==> src/rtl/spi_rx_monitor_if.sv <==
// Bus bundle for spi_rx_monitor: SPI pins plus the receive/status side.
// master drives the SPI pins and fault_clr; slave is the monitor itself.
interface spi_rx_monitor_if #(
  parameter int unsigned DATA_WIDTH = 16
);
  logic                  sclk;
  logic                  cs_n;
  logic                  mosi;
  logic                  fault_clr;
  logic [DATA_WIDTH-1:0] rx_data;
  logic                  rx_valid;
  logic                  frame_err;
  logic                  busy;
  logic                  fault;
  logic                  gap_err;

  modport master (
    output sclk, cs_n, mosi, fault_clr,
    input  rx_data, rx_valid, frame_err, busy, fault, gap_err
  );

  modport slave (
    input  sclk, cs_n, mosi, fault_clr,
    output rx_data, rx_valid, frame_err, busy, fault, gap_err
  );
endinterface

==> src/rtl/spi_rx_monitor.sv <==
// Oversampled SPI responder: collects MSB-first frames, strobes good words, flags malformed ones.
// Optional inter-frame gap checking is enabled by defining SPI_RX_GAP_CHECK_EN.
module spi_rx_monitor #(
  parameter int unsigned DATA_WIDTH     = 16,
  parameter int unsigned SYNC_STAGES    = 2,
  parameter logic [11:0] MIN_GAP_CYCLES = 12'd2000
) (
  input  logic             clk,
  input  logic             rst,
  spi_rx_monitor_if.slave  bus
);

  localparam int unsigned CNT_W = $clog2(DATA_WIDTH + 1);

  typedef enum logic [1:0] {IDLE, SHIFT, HOLD} state_t;

  logic [SYNC_STAGES-1:0] r_sclk_sync, r_cs_sync, r_mosi_sync;
  logic                   r_sclk_d, r_cs_d;
  logic                   r_sclk_rise, r_cs_fall, r_cs_rise, r_mosi_smp;
  logic                   w_sclk, w_cs, w_mosi;

  state_t                 r_state;
  logic [CNT_W-1:0]       r_bit_cnt;
  logic [DATA_WIDTH-1:0]  r_shift;
  logic                   r_overflow;
  logic [DATA_WIDTH-1:0]  r_rx_data;
  logic                   r_rx_valid, r_frame_err, r_fault, r_gap_err;
  logic                   w_frame_end, w_good, w_bad, w_gap_set;

  // Identical synchronizer chains keep sclk, cs_n and mosi mutually aligned
  always_ff @(posedge clk or posedge rst) begin
    if (rst) begin
      r_sclk_sync <= '0;
      r_cs_sync   <= '1;
      r_mosi_sync <= '0;
      r_sclk_d    <= 1'b0;
      r_cs_d      <= 1'b1;
    end else begin
      r_sclk_sync <= {r_sclk_sync[SYNC_STAGES-2:0], bus.sclk};
      r_cs_sync   <= {r_cs_sync[SYNC_STAGES-2:0], bus.cs_n};
      r_mosi_sync <= {r_mosi_sync[SYNC_STAGES-2:0], bus.mosi};
      r_sclk_d    <= w_sclk;
      r_cs_d      <= w_cs;
    end
  end

  assign w_sclk = r_sclk_sync[SYNC_STAGES-1];
  assign w_cs   = r_cs_sync[SYNC_STAGES-1];
  assign w_mosi = r_mosi_sync[SYNC_STAGES-1];

  // Edge strobes and the matching mosi sample are registered together
  always_ff @(posedge clk or posedge rst) begin
    if (rst) begin
      r_sclk_rise <= 1'b0;
      r_cs_fall   <= 1'b0;
      r_cs_rise   <= 1'b0;
      r_mosi_smp  <= 1'b0;
    end else begin
      r_sclk_rise <= w_sclk & ~r_sclk_d;
      r_cs_fall   <= ~w_cs & r_cs_d;
      r_cs_rise   <= w_cs & ~r_cs_d;
      r_mosi_smp  <= w_mosi;
    end
  end

  assign w_frame_end = r_cs_rise & (r_state != IDLE);
  assign w_good      = r_cs_rise & (r_state == HOLD) & ~r_overflow;
  assign w_bad       = w_frame_end & ~w_good;

`ifdef SPI_RX_GAP_CHECK_EN
  logic [11:0] r_gap_cnt;
  logic        r_first;

  assign w_gap_set = (r_state == IDLE) & r_cs_fall & ~r_first & (r_gap_cnt < MIN_GAP_CYCLES);

  // Idle-time counter; the first frame after reset has no meaningful gap
  always_ff @(posedge clk or posedge rst) begin
    if (rst) begin
      r_gap_cnt <= '0;
      r_first   <= 1'b1;
      r_gap_err <= 1'b0;
    end else begin
      r_gap_err <= w_gap_set;
      if (w_frame_end) begin
        r_gap_cnt <= '0;
      end else if ((r_state == IDLE) && (r_gap_cnt != 12'hFFF)) begin
        r_gap_cnt <= r_gap_cnt + 12'd1;
      end
      if ((r_state == IDLE) && r_cs_fall) begin
        r_first <= 1'b0;
      end
    end
  end
`else
  assign w_gap_set = 1'b0;
  assign r_gap_err = 1'b0 & (|MIN_GAP_CYCLES);
`endif

  // Frame FSM with registered strobes; a cs rise always beats a same-cycle sclk rise
  always_ff @(posedge clk or posedge rst) begin
    if (rst) begin
      r_state     <= IDLE;
      r_bit_cnt   <= '0;
      r_shift     <= '0;
      r_overflow  <= 1'b0;
      r_rx_data   <= '0;
      r_rx_valid  <= 1'b0;
      r_frame_err <= 1'b0;
      r_fault     <= 1'b0;
    end else begin
      r_rx_valid  <= w_good;
      r_frame_err <= w_bad;
      if (w_bad || w_gap_set) begin
        r_fault <= 1'b1;
      end else if (bus.fault_clr) begin
        r_fault <= 1'b0;
      end
      case (r_state)
        IDLE: begin
          if (r_cs_fall) begin
            r_state    <= SHIFT;
            r_bit_cnt  <= '0;
            r_overflow <= 1'b0;
          end
        end
        SHIFT: begin
          if (r_cs_rise) begin
            r_state <= IDLE;
          end else if (r_sclk_rise) begin
            r_shift   <= {r_shift[DATA_WIDTH-2:0], r_mosi_smp};
            r_bit_cnt <= r_bit_cnt + CNT_W'(1);
            if (r_bit_cnt == CNT_W'(DATA_WIDTH - 1)) begin
              r_state <= HOLD;
            end
          end
        end
        HOLD: begin
          if (r_cs_rise) begin
            r_state <= IDLE;
            if (!r_overflow) begin
              r_rx_data <= r_shift;
            end
          end else if (r_sclk_rise) begin
            r_overflow <= 1'b1;
          end
        end
        default: r_state <= IDLE;
      endcase
    end
  end

  assign bus.rx_data   = r_rx_data;
  assign bus.rx_valid  = r_rx_valid;
  assign bus.frame_err = r_frame_err;
  assign bus.busy      = (r_state != IDLE);
  assign bus.fault     = r_fault;
  assign bus.gap_err   = r_gap_err;

endmodule

==> src/flat_wrapper.sv <==
// flat-port wrapper written by rule: the top's interface ports become plain ports
module spi_rx_monitor_flat 
#(
  parameter int unsigned DATA_WIDTH     = 16,
  parameter int unsigned SYNC_STAGES    = 2,
  parameter logic [11:0] MIN_GAP_CYCLES = 12'd2000
)
  (clk, rst, bus_sclk, bus_cs_n, bus_mosi, bus_fault_clr, bus_rx_data, bus_rx_valid, bus_frame_err, bus_busy, bus_fault, bus_gap_err);
  spi_rx_monitor_if #(.DATA_WIDTH(DATA_WIDTH)) bus_i ();
  input  logic clk;
  input  logic rst;
  input wire logic [$bits(bus_i.sclk)-1:0] bus_sclk;
  input wire logic [$bits(bus_i.cs_n)-1:0] bus_cs_n;
  input wire logic [$bits(bus_i.mosi)-1:0] bus_mosi;
  input wire logic [$bits(bus_i.fault_clr)-1:0] bus_fault_clr;
  output wire logic [$bits(bus_i.rx_data)-1:0] bus_rx_data;
  output wire logic [$bits(bus_i.rx_valid)-1:0] bus_rx_valid;
  output wire logic [$bits(bus_i.frame_err)-1:0] bus_frame_err;
  output wire logic [$bits(bus_i.busy)-1:0] bus_busy;
  output wire logic [$bits(bus_i.fault)-1:0] bus_fault;
  output wire logic [$bits(bus_i.gap_err)-1:0] bus_gap_err;
  assign bus_i.sclk = bus_sclk;
  assign bus_i.cs_n = bus_cs_n;
  assign bus_i.mosi = bus_mosi;
  assign bus_i.fault_clr = bus_fault_clr;
  assign bus_rx_data = bus_i.rx_data;
  assign bus_rx_valid = bus_i.rx_valid;
  assign bus_frame_err = bus_i.frame_err;
  assign bus_busy = bus_i.busy;
  assign bus_fault = bus_i.fault;
  assign bus_gap_err = bus_i.gap_err;
  spi_rx_monitor #(.DATA_WIDTH(DATA_WIDTH), .SYNC_STAGES(SYNC_STAGES), .MIN_GAP_CYCLES(MIN_GAP_CYCLES)) u_core (.clk(clk), .rst(rst), .bus(bus_i));
endmodule
==> config.mk <==
export PLATFORM = ihp-sg13g2
export DESIGN_NAME = spi_rx_monitor_flat
export DESIGN_NICKNAME = d
export VERILOG_FILES = /design/src/rtl/spi_rx_monitor_if.sv /design/src/rtl/spi_rx_monitor.sv /design/src/flat_wrapper.sv
export SDC_FILE = /design/constraint.sdc
export NUM_CORES = 1
export LEC_CHECK = 0
export BUFFER_PORTS_ARGS = -buffer_cell sg13g2_buf_1
export CAP_MARGIN = 20
export CORE_ASPECT_RATIO = 0.9
export CORE_UTILIZATION = 30
export CTS_BUF_LIST = sg13g2_buf_8 sg13g2_buf_16
export DETAILED_ROUTE_END_ITERATION = 10
export HOLD_SLACK_MARGIN = 0.08
export MAX_ROUTING_LAYER = Metal4
export SYNTH_ARGS = -nofsm -noshare
export SYNTH_HDL_FRONTEND = slang
export SYNTH_SLANG_ARGS = --single-unit
==> constraint.sdc <==
create_clock -name clk -period 1.2 [get_ports clk]
set_input_delay 0.12 -clock clk [delete_from_list [all_inputs] [get_ports clk]]
set_output_delay 0.12 -clock clk [all_outputs]
set_load 0.005 [all_outputs]
==> Word-level counts from Yosys, hierarchy flattened <==
Index checks and enable logic that the tools add are counted.
{ "totals": {"reg_bits": 55, "word_cells": 68, "inputBits": 6, "out_inout_bits": 21} }
{ "classes": {"mux": 16, "reduce_logical": 10, "addsub": 1, "bitwise_logic": 13, "n_eq_ne": 11} }
{ "ops": {"columns": ["op", "n"], "rows": [
  ["$mux 5", 3],
  ["$reduce_and 4->1", 3],
  ["$mux 2", 5],
  ["$pmux 5 s2", 1],
  ["$ne 2x1->1 const B", 4],
  ["$reduce_bool 2->1", 4],
  ["$and 1x1->1", 7],
  ["$ne 3x1->1 const B", 2],
  ["$not 1->1", 6],
  ["$pmux 2 s3", 1],
  ["$reduce_and 3->1", 2],
  ["$add 5x1->5 const B", 1],
  ["$eq 5x4->1 const B", 1],
  ["$mux 1", 5],
  ["$ne 2x2->1 const B", 2],
  ["$eq 2x1->1 const B", 1],
  ["$eq 2x2->1 const B", 1],
  ["$logic_not 2->1", 1],
  ["$pmux 1 s2", 1]
]} }

==> Longest topological paths before layout <==
Gate-level depths: netlist (run 1).
{ "logic_depth": {"ltp_word": 6, "depth_mapped": 6, "ltp_nobuf": 4} }

==> Worst setup path before layout (run 1) <==
Ideal clock, no wire load.
{ "synth_timing": {"path_type": "reg-to-reg", "from": "register u_core.r_state[0]", "to": "register u_core.r_rx_data[14], in the netlist u_core.bus.rx_data[14]", "period_less_slack_ns": 1.035, "t_arrival_ns": 0.913, "path_buffers": 2, "setup_ns": 0.122, "setup_slack_ns": 0.165, "path_stages_with_launch": 7, "required_time_ns": 1.078, "path_cell_list": "dfrbpq_1 -> buf_16 -> inv_8 -> nand2_2 -> nor3_2 -> buf_8 -> mux2_1"} }
{ "synth_between": {"elab_chain_cells": 2} }
{ "synth_rtl": {"columns": ["element", "line", "source"], "rows": [
  ["from (decl)", "spi_rx_monitor.sv:22", "state_t r_state;"],
  ["from (signal assigned)", "spi_rx_monitor.sv:102", "r_state <= IDLE;"],
  ["from (signal assigned)", "spi_rx_monitor.sv:121", "r_state <= SHIFT;"],
  ["from (signal assigned)", "spi_rx_monitor.sv:128", "r_state <= IDLE;"],
  ["$eq 2x2->1", "spi_rx_monitor.sv:118", "case (r_state)"],
  ["$reduce_and 3->1 (no source line)", null, null],
  ["to (signal assigned)", "spi_rx_monitor.sv:141", "r_rx_data <= r_shift;"],
  ["to (decl)", "spi_rx_monitor.sv:26", "logic [DATA_WIDTH-1:0] r_rx_data;"]
]} }
No other way between the ends.
A chain may end at the register's enable or synchronous reset.

==> Worst setup path in the final report (run 1) <==
{ "layout_timing": {"from": "register u_core.r_cs_rise", "to": "register u_core.r_shift[5]"} }
{ "layout_between": {"elab_chain_cells": 2} }
{ "layout_rtl": {"columns": ["element", "line", "source"], "rows": [
  ["from (decl)", "spi_rx_monitor.sv:19", "logic r_sclk_rise, r_cs_fall, r_cs_rise, r_mosi_smp;"],
  ["from (signal assigned)", "spi_rx_monitor.sv:61", "r_cs_rise <= w_cs & ~r_cs_d;"],
  ["$not 1->1 (no source line)", null, null],
  ["$reduce_and 3->1 (no source line)", null, null],
  ["to (signal assigned)", "spi_rx_monitor.sv:130", "r_shift <= {r_shift[DATA_WIDTH-2:0], r_mosi_smp};"],
  ["to (decl)", "spi_rx_monitor.sv:24", "logic [DATA_WIDTH-1:0] r_shift;"]
]} }
No other way between the ends.

==> impl_results.md, run 1 <==
* Final setup viols at 0
* GPL Wtd Cong at 0.584
* Die Area at approximately 22,000 um2
* P&R area growth vs syn at 12.6%
* N_diodes at 0
* Initial drt markers at between 50 and 60
* Largest net degree at the start of global routing at 9
* Worst-skew pair later-pin latency at around 0.17 ns
* Max H-tree Level at 3
* Bufs on Longest Clock Path at 2
* Final period util at about nine tenths
* Placed wire-length estimate at around 3700 um
* Setup Skew at 0.00320 ns
* Slew HR at approximately nine tenths
* Clock-pin slew on the worst setup and hold paths at roughly 0.030 ns
* Post-Route WL at between 4000 and 5000 um
* RSZ-0062 raised after global routing: no
* Vias/cell at just under 6
* Mapped Nets at 156
* Fin nets at between 200 and 250
* Worst EP required at around 1.3 ns
* IO buf count at 25
* Crit path DAT at 1.12 ns
* Final hold vios at 0
* Total grt overflow at 0
* Max cap viols at 0
* Share of post-route cells with drive strength above 1 at between 10% and 20%
* Synth area leaders: dfrbpq_1, mux2_1, o21ai_1, mux2_2, a21oi_1
* P_leak at 543 nW
* CTS root buf: buf_8
* Synth unique cells at 28
* Max-fanout violation count at 0
* Final setup margin at 0.140 ns
* First-pass GRT wire length at 7960 um
* Pwr dens at 893 nW/um2
* Synth Area per Inst at around 26 um2
* Vias in the first global route at between 1k and 1.5k
* Min-Delay Path Class: primary input to flop
* Total negative setup slack at 0 ns
* Vias at 1,174
* Period minus WS final at between 1 and 1.5 ns
* Setup repair bufs after CTS at 0
* Average wire per standard cell at ~25 um
* CTS buffer count at 9
* WHS at 0.134 ns
* Hold buffer count at cts at 3
* Initial Utilization at between 30% and 40%
* TAP cells at 0
* Post-CTS Resized at 0
* Initial antenna violation count at 0
* Total Routing Usage GR at approximately 4.6%
* Crit path max fanout at 8
* Area of the mapped netlist at approximately 3900 um2
* CTS tree: built
* Peak Freq at around 0.94 GHz
* Yosys top cell area share at 68.9%
* Drt pass-1 iters at 2
* Least-Margin Pin Slew at roughly 0.25 ns
* # clock sinks at 55
* WS Path Type: flop to flop
* Final ANT Viol Nets at 0
* Core area at 12,700 um2
* Status: complete, no violations
* IO Count at 27
* Setup WS pre-CTS at approximately 0.15 ns
* Register area share after synthesis at slightly below 70%
* # rows at 28
* Synth Instances at 150
* Die W at ~160 um
* Pins Over Slew Limit at 0
* CP Capture Type: flop
* Seq cells post-synth at 55
* Die Ht at about 140 um
* Synth warnings at 1
* # DRC at 0
* CP startpoint kind: flop
* Yosys top cell by area: dfrbpq_1
* Peak supply drop at slightly below 10 mV
[worst max-delay path, stage by stage, from the launching register on]
cell and delay [ns]:
dfrbpq_1 0.19, nand2b_2 0.16, nor2_1 0.13, nand2_2 0.14
buf_2 0.17, mux2_1 0.15
[final cells by class]
cell class / count / area, um2
fillers: 798 / 8300
clock inverters: 1 / 5.44
multi-input cells: 82 / 1060
inverters: 7 / 52.6
tie cells: 1 / 7.26
clock buffers: 9 / 212
flip-flops and latches: 55 / 2690
repair buffers: 42 / 370
[registers in the layout (all words and copies together) (netlist names), 2 cells and up]
signal and flops:
u_core.r_shift 16, u_core.r_sclk_sync 2, u_core.r_cs_sync 2, u_core.r_state 2
u_core.bus.rx_data 16, u_core.r_mosi_sync 2, u_core.r_bit_cnt 5
[cell families after synthesis]
logic type | Yosys count | synth area share [%]
other | 1 | 0.186
muxes | 32 | 15.0
buffers and inverters | 12 | 3.81
and+or+nand+nor | 32 | 7.66
DFF | 55 | 68.9
AOI/OAI and AO/OA | 18 | 4.41
[layer usage]
layer | vias to the layer above | GRT usage (%) | share of wire, % | routed length (um)
Metal3 | 2 | 6.02 | 52 | 2540
Metal4 | 0 | 0 | 0.65 | 32
Metal1 | 657 | - | - | -
Metal2 | 515 | 7.46 | 48 | 2350
Metal5 | - | - | 0 | 0
[layout by cell type (no fill, tap or decap)]
cell type / instances
dfrbpq_1: 55
nand4_1: 2
nor4_1: 1
dlygate4sd3_1: 3
mux2_2: 3
nor2_1: 2
or2_1: 1
inv_8: 1
buf_2: 4
a21o_1: 2
buf_4: 2
nor3_1: 1
tielo: 1
a21oi_1: 6
nand2b_2: 1
nor3_2: 1
inv_1: 6
nand2b_1: 3
nand3_1: 4
nor2b_2: 1
nand2_1: 7
inv_2: 1
nand2_2: 2
buf_8: 10
o21ai_1: 9
buf_1: 32
mux2_1: 29
nor2b_1: 5
a22oi_1: 1
and2_1: 1
[power by group]
| part | internal, mW | switching [mW] | total [mW] |
|---|---|---|---|
| sequential | 2.68 | 0.0793 | 2.76 |
| combinational | 0.115 | 0.0901 | 0.205 |
| clock | 0.554 | 0.407 | 0.962 |
| total | 3.35 | 0.577 | 3.93 |
[path summary, 6_finish.rpt]
path	endpoint	cells past startpoint	slack [ns]	startpoint
max	u_core.r_shift[5]$_DFFE_PP0P_	5	0.14	u_core.r_cs_rise$_DFF_PP0_
min	u_core.bus.fault$_DFFE_PP0P_	3	0.13	bus_fault_clr
max reg2reg	u_core.r_shift[5]$_DFFE_PP0P_	5	0.14	u_core.r_cs_rise$_DFF_PP0_
min reg2reg	u_core.r_cs_sync[1]$_DFF_PP1_	0	0.19	u_core.r_cs_sync[0]$_DFF_PP1_
max in group asynchronous	u_core.r_mosi_sync[1]$_DFF_PP0_	4	0.59	rst
min in group asynchronous	u_core.r_cs_d$_DFF_PP1_	2	0.21	rst
[through the flow]
stage	cells	instance area (um2)	power, mW	utilization [%]
finish	197	4400	3.93	34.6
global route	197	4400	4.06	34.6
CTS	197	4400	3.96	34.6
detailed placement	184	4130	2.99	32.5
global placement	184	4130	2.99	32.5
floorplan	150	3910	2.95	-
[cells in the mapped netlist]
master and count:
tielo 1, nand3_1 4, inv_8 1, nand2_2 2
buf_16 1, a21o_1 2, nand2b_2 1, dfrbpq_1 55
a22oi_1 1, and2_1 1, nand2_1 7, mux2_2 3
buf_4 1, nor2b_2 1, buf_1 2, nor2_1 2
nor3_2 1, inv_1 6, nor4_1 1, o21ai_1 9
buf_8 1, a21oi_1 6, nor3_1 1, nand4_1 2
nand2b_1 3, nor2b_1 5, or2_1 1, mux2_1 29
Power figures use the tool's default switching activity.
==> run 2, diff against run 1 <==
Settings changed: BUFFER_PORTS_ARGS -buffer_cell sg13g2_buf_1 to not set, DONT_BUFFER_PORTS set to 1, RECOVER_POWER set to 50.
==> run 2 against run 1 <==
Sequential share of layout area up 2.6 points. First-iteration DRC count down 27%. Combinational power down 4%. Routed wire length down 2.5%. Largest cell class unchanged. Largest power group unchanged.
==> impl_results.md, run 2 (synthesis gave the netlist of run 1 again) <==
* Status: complete, no violations (unchanged)
* Least-Margin Pin Slew at 0.238 ns (was 0.250 ns)
* Final std cells w/o fill at 176 (was 197)
* Layout Utilization at 33.2% (was 34.6%)
* Worst-path cell chain: nand2b_2 > nor2_1 > nand2_2 > buf_2 > mux2_1 (unchanged)
* Vias in the first global route at 1,252 (was 1,267)
* Max-fanout violation count at 0 (unchanged)
* Slew HR at 90.5% (was 90.0%)
* GPL Wtd Cong at 0.586 (was 0.584)
* Worst reg2reg startpoint: u_core.r_cs_rise$_DFF_PP0_ (unchanged)
* CTS buffer count at 9 (unchanged)
* Most frequent cells in the layout: dfrbpq_1, mux2_1, buf_1, o21ai_1, buf_8 (was dfrbpq_1, buf_1, mux2_1, buf_8, o21ai_1)
* Bufs on Longest Clock Path at 2 (unchanged)
* Min-Delay Path Class: flop to flop (was primary input to flop)
* Setup repair bufs after CTS at 0 (unchanged)
* RSZ-0062 raised after global routing: no (unchanged)
* Die W at 155 um (unchanged)
* Total negative setup slack at 0 ns (unchanged)
* P&R area growth vs syn at 7.94% (was 12.6%)
* Core area at 12,700 um2 (unchanged)
* Vias/cell at 6.39 (was 5.96)
* CP startpoint kind: flop (unchanged)
* Reg2reg end: u_core.r_shift[3]$_DFFE_PP0P_ (was u_core.r_shift[5]$_DFFE_PP0P_)
* First-pass GRT wire length at 7710 um (was 7960 um)
* Dpl cells at 162 (was 184)
* Worst-skew pair later-pin latency at 0.17 ns (about the same)
* N_diodes at 0 (unchanged)
* Crit path DAT at 1.11 ns (was 1.12 ns)
* DP Area at 3940 um2 (was 4130 um2)
* Worst EP required at 1.25 ns (was 1.26 ns)
* Max cap viols at 0 (unchanged)
* Setup WS pre-CTS at 0.155 ns (was 0.150 ns)
* R2R cell count at 5 (unchanged)
* CTS root buf: buf_8 (unchanged)
* Average wire per standard cell at 27.3 um (was 25.0 um)
* Final period util at 87.8% (was 88.4%)
* # rows at 28 (unchanged)
* Drt pass-1 iters at 4 (was 2)
* CP Capture Type: flop (unchanged)
* # DRC at 0 (unchanged)
* Vias at 1,124 (was 1,174)
* IO Count at 27 (unchanged)
* WHS at 0.194 ns (was 0.134 ns)
* Max H-tree Level at 3 (unchanged)
* CP Depth at 5 (unchanged)
* Pins Over Slew Limit at 0 (unchanged)
* Peak Freq at 0.949 GHz (was 0.943 GHz)
* Die Ht at 143 um (unchanged)
* P_leak at 554 nW (was 543 nW)
* Final setup margin at 0.146 ns (was 0.140 ns)
* Total Routing Usage GR at 4.52% (was 4.64%)
* Cell family with the largest share of critical-path delay: simple AND/OR/NAND/NOR gates (unchanged)
* Commonest non-fill, non-tap cell in the layout: dfrbpq_1 (unchanged)
* Worst path slowest cell: dfrbpq_1 (unchanged)
* Pwr Total at 3.92 mW (was 3.93 mW)
* Share of post-route cells with drive strength above 1 at 10.8% (was 13.2%)
* Crit-path max cell delay at 0.18 ns (was 0.19 ns)
* Setup Skew at 0.00430 ns (was 0.00320 ns)
* Final setup viols at 0 (unchanged)
* Placed wire-length estimate at 3610 um (was 3680 um)
* CTS tree: built (unchanged)
* Total grt overflow at 0 (unchanged)
* Peak supply drop at 8.30 mV (was 9.72 mV)
* Fin nets at 183 (was 204)
* Post-Route WL at 4800 um (was 4920 um)
* Clock-pin slew on the worst setup and hold paths at 0.03 ns (about the same)
* Final hold vios at 0 (unchanged)
* TAP cells at 0 (unchanged)
* Design Area, Final at 4220 um2 (was 4400 um2)
* Initial antenna violation count at 0 (unchanged)
* Initial drt markers at 41 (was 56)
* Largest net degree at the start of global routing at 9 (unchanged)
* Die Area at 22,300 um2 (unchanged)
* IO buf count at 0 (was 25)
* WS Path Type: flop to flop (unchanged)
* Bufs and invs on worst path at 1 (unchanged)
* R2r setup slk at 0.15 ns (was 0.14 ns)
* Crit path from: u_core.r_cs_rise$_DFF_PP0_ (unchanged)
* Critical Path Sink: u_core.r_shift[3]$_DFFE_PP0P_ (was u_core.r_shift[5]$_DFFE_PP0P_)
* Crit path max fanout at 8 (unchanged)
* Period minus WS final at 1.05 ns (was 1.06 ns)
* Pwr dens at 928 nW/um2 (was 893 nW/um2)
* Initial Utilization at 30.8% (unchanged)
* # clock sinks at 55 (unchanged)
* Final ANT Viol Nets at 0 (unchanged)
## run 2: cell count changes in the layout (fill, tap and decap cells not counted)
cell,before,now
buf_1,32,16
inv_2,1,0
buf_8,10,9
inv_1,6,7
buf_2,4,1
buf_4,2,0
dlygate4sd3_1,3,4
## run 2: worst min path at each step
stage,startpoint,endpoint,cells past startpoint,slack (ns)
after floorplan,bus_mosi,u_core.r_mosi_sync[0]$_DFF_PP0_,0,0.15
after global placement,bus_mosi,u_core.r_mosi_sync[0]$_DFF_PP0_,0,0.15
after detailed placement,bus_mosi,u_core.r_mosi_sync[0]$_DFF_PP0_,0,0.15
after CTS,rst,u_core.r_state[1]$_DFFE_PP0P_,1,0.13
after global routing,u_core.r_mosi_sync[0]$_DFF_PP0_,u_core.r_mosi_sync[1]$_DFF_PP0_,0,0.20
final,u_core.r_mosi_sync[0]$_DFF_PP0_,u_core.r_mosi_sync[1]$_DFF_PP0_,0,0.19
## run 2: area by class of cell
class,count,area [um2]
inverter,7,50.8
tie,1,7.26
fill,794,8480
sequential,55,2690
multi-input combinational,82,1060
clock inverter,1,5.44
clock buffer,9,212
timing repair buffer,21,191
## run 2: power by group
part | internal, mW | switching, mW
Clock | 0.554 | 0.398
Sequential | 2.68 | 0.0818
Combinational | 0.110 | 0.0869
Total | 3.35 | 0.566
## run 2: repair_timing
action | 4_1_cts | 5_1_grt
hold buffers | 4 | 0
hold endpoints to repair | 4 | 0
endpoints found under the setup margin | 0 | 0
gates resized for setup | 0 | 0
## run 2: layer usage
| metal | share of wire (%) | GRT usage (%) | vias to the layer above | wire, um |
|---|---|---|---|---|
| Metal5 | 0 | - | - | 0 |
| Metal4 | 1.1 | 0 | 0 | 51 |
| Metal3 | 54 | 6.26 | 7 | 2590 |
| Metal2 | 45 | 6.74 | 502 | 2160 |
| Metal1 | - | - | 615 | - |
==> run 3, diff against run 2 <==
Settings changed: BUFFER_PORTS_ARGS set to -buffer_cell sg13g2_buf_1, DONT_BUFFER_PORTS 1 to not set.
==> run 3 against run 2 <==
Register-to-register slack hardly changed. Core utilization is 1.3 points higher. Count of clock-buffer cells in the layout stayed put. Combinational power is 3% higher. Cell area is 4.0% higher. Routed wire length is 2.6% higher. Sequential share of layout area is 2.5 points lower. Clock power is 0.9% higher. Non-clock buffer count is 21 higher. Via count is 4.2% higher. Highest routed layer unchanged.
==> impl_results.md, run 3 (synthesis gave the netlist of run 1 again) <==
* RSZ-0062 raised after global routing: no (unchanged)
* CTS buffer count at 9 (unchanged)
* Largest net degree at the start of global routing at 9 (unchanged)
* N_diodes at 0 (unchanged)
* Vias in the first global route at 1,267 (was 1,252)
* Setup repair bufs after CTS at 0 (unchanged)
* Internal power at 3.35 mW (about the same)
* IO Count at 27 (unchanged)
* IO buf count at 25 (was 0)
* R2r setup slk at 0.14 ns (was 0.15 ns)
* Peak supply drop at 9.71 mV (was 8.30 mV)
* CTS tree: built (unchanged)
* Pins Over Slew Limit at 0 (unchanged)
* WHS at 0.134 ns (was 0.194 ns)
* Max H-tree Level at 3 (unchanged)
* Min-Delay Path Class: primary input to flop (was flop to flop)
* Commonest non-fill, non-tap cell in the layout: dfrbpq_1 (unchanged)
* Final setup viols at 0 (unchanged)
* Setup WS pre-CTS at 0.150 ns (was 0.155 ns)
* Core area at 12,700 um2 (unchanged)
* FILL cells at 799 (was 794)
* # DRC at 0 (unchanged)
* Crit path max fanout at 8 (unchanged)
* Final setup margin at 0.137 ns (was 0.146 ns)
* Worst-skew pair later-pin latency at 0.17 ns (about the same)
* Initial Utilization at 30.8% (unchanged)
* Initial antenna violation count at 0 (unchanged)
* Max-fanout violation count at 0 (unchanged)
* CP startpoint kind: flop (unchanged)
* CP Capture Type: flop (unchanged)
* Wl on Metal2 at 2350 um (was 2160 um)
* First-pass GRT wire length at 7960 um (was 7710 um)
* Seq pwr share at 70.4% (was 70.7%)
* Slew HR at 90.0% (was 90.5%)
* Clock power share at 24.5% (was 24.3%)
* Final period util at 88.6% (was 87.8%)
* Pwr Total at 3.93 mW (was 3.92 mW)
* Worst EP required at 1.26 ns (was 1.25 ns)
* DP Area at 4130 um2 (was 3940 um2)
* Vias/cell at 5.94 (was 6.39)
* Hold path cells at 3 (was 0)
* Hold worst-path end: u_core.bus.fault$_DFFE_PP0P_ (was u_core.r_mosi_sync[1]$_DFF_PP0_)
* Vias at 1,171 (was 1,124)
* Final hold vios at 0 (unchanged)
* Dpl cells at 184 (was 162)
* Metal4 WL at 32 um (was 51 um)
* Average wire per standard cell at 25.0 um (was 27.3 um)
* Initial drt markers at 52 (was 41)
* Die W at 155 um (unchanged)
* Switching pwr at 0.575 mW (was 0.566 mW)
* Combinational group share of total power at 5.2% (was 5.0%)
* Clock-pin slew on the worst setup and hold paths at 0.03 ns (about the same)
* Placed wire-length estimate at 3680 um (was 3610 um)
* Fin nets at 204 (was 183)
* Status: complete, no violations (unchanged)
* Share of post-route cells with drive strength above 1 at 11.2% (was 10.8%)
* Reg2reg end: u_core.r_shift[5]$_DFFE_PP0P_ (was u_core.r_shift[3]$_DFFE_PP0P_)
* Drt pass-1 iters at 2 (was 4)
* Die Ht at 143 um (unchanged)
* Metal3 routed WL at 2550 um (was 2590 um)
* Bufs on Longest Clock Path at 2 (unchanged)
* Switching Share at 14.7% (was 14.5%)
* Peak Freq at 0.941 GHz (was 0.949 GHz)
* Post-Route WL at 4930 um (was 4800 um)
* CTS root buf: buf_8 (unchanged)
* Area of the multi-input gates at 1060 um2 (unchanged)
* R2R cell count at 5 (unchanged)
* Setup Skew at 0.00320 ns (was 0.00430 ns)
* Hold_sp: bus_fault_clr (was u_core.r_mosi_sync[0]$_DFF_PP0_)
* TAP cells at 0 (unchanged)
* Die Area at 22,300 um2 (unchanged)
* Period minus WS final at 1.06 ns (was 1.05 ns)
* Final std cells w/o fill at 197 (was 176)
* Most frequent cells in the layout: dfrbpq_1, buf_1, mux2_1, buf_8, o21ai_1 (was dfrbpq_1, mux2_1, buf_1, o21ai_1, buf_8)
* P_leak at 543 nW (was 554 nW)
* Post-CTS Resized at 0 (unchanged)
* Pwr dens at 895 nW/um2 (was 928 nW/um2)
* Final ANT Viol Nets at 0 (unchanged)
* GPL Wtd Cong at 0.584 (was 0.586)
* # rows at 28 (unchanged)
* Least-Margin Pin Slew at 0.250 ns (was 0.238 ns)
* Layout Utilization at 34.5% (was 33.2%)
* Max cap viols at 0 (unchanged)
* Design Area, Final at 4390 um2 (was 4220 um2)
* Total Routing Usage GR at 4.64% (was 4.52%)
* Total grt overflow at 0 (unchanged)
* Reg area at 2690 um2 (unchanged)
* Crit path DAT at 1.12 ns (was 1.11 ns)
* WS Path Type: flop to flop (unchanged)
* Total negative setup slack at 0 ns (unchanged)
* # clock sinks at 55 (unchanged)
* Worst reg2reg startpoint: u_core.r_cs_rise$_DFF_PP0_ (unchanged)
* P&R area growth vs syn at 12.3% (was 7.94%)
run 3: worst max-delay path by stage:
stage / from / endpoint / slack (ns) / cells past startpoint
finish: u_core.r_cs_rise$_DFF_PP0_ / u_core.r_shift[5]$_DFFE_PP0P_ / 0.14 / 5
global route: u_core.r_cs_rise$_DFF_PP0_ / u_core.r_shift[7]$_DFFE_PP0P_ / 0.07 / 5
CTS: u_core.r_state[0]$_DFFE_PP0P_ / u_core.bus.rx_data[15]$_DFFE_PP0P_ / 0.13 / 5
detailed placement: u_core.r_state[0]$_DFFE_PP0P_ / u_core.bus.rx_data[15]$_DFFE_PP0P_ / 0.15 / 5
global placement: u_core.r_state[0]$_DFFE_PP0P_ / u_core.bus.rx_data[12]$_DFFE_PP0P_ / 0.14 / 5
floorplan: u_core.r_state[0]$_DFFE_PP0P_ / u_core.bus.rx_data[14]$_DFFE_PP0P_ / 0.17 / 6
run 3: area by class of cell:
class | count | share of cell area (%)
Clock inverter | 1 | 0.124
Clock buffer | 9 | 4.84
Sequential cell | 55 | 61.4
Inverter | 7 | 1.16
Timing Repair Buffer | 42 | 8.19
Multi-Input combinational cell | 82 | 24.1
Tie cell | 1 | 0.165
run 3: metal layers:
| metal | vias up | part of all wire [%] | track usage [%] |
|---|---|---|---|
| Metal5 | - | 0 | - |
| Metal4 | 0 | 0.65 | 0 |
| Metal3 | 2 | 52 | 6.02 |
| Metal2 | 512 | 48 | 7.46 |
| Metal1 | 657 | - | - |
run 3: what timing repair did:
action                     CTS  global route
hold endpoints to repair     3             0
setup endpoints to repair    0             0
hold buffers                 3             0
run 3: power by group through the flow:
stage          Clock [mW]  Combinational (mW)  Sequential, mW
2_1_floorplan           0               0.186            2.76
3_3_place_gp            0               0.198            2.79
3_5_place_dp            0               0.205            2.79
4_1_cts             0.986               0.207            2.77
5_1_grt              1.05               0.225            2.78
6_report            0.961               0.203            2.76
run 3: worst max-delay path: stages, from the launching register on:
cell and delay, ns:
dfrbpq_1 0.19, nand2b_2 0.16, nor2_1 0.13, nand2_2 0.14, buf_2 0.17, mux2_1 0.15
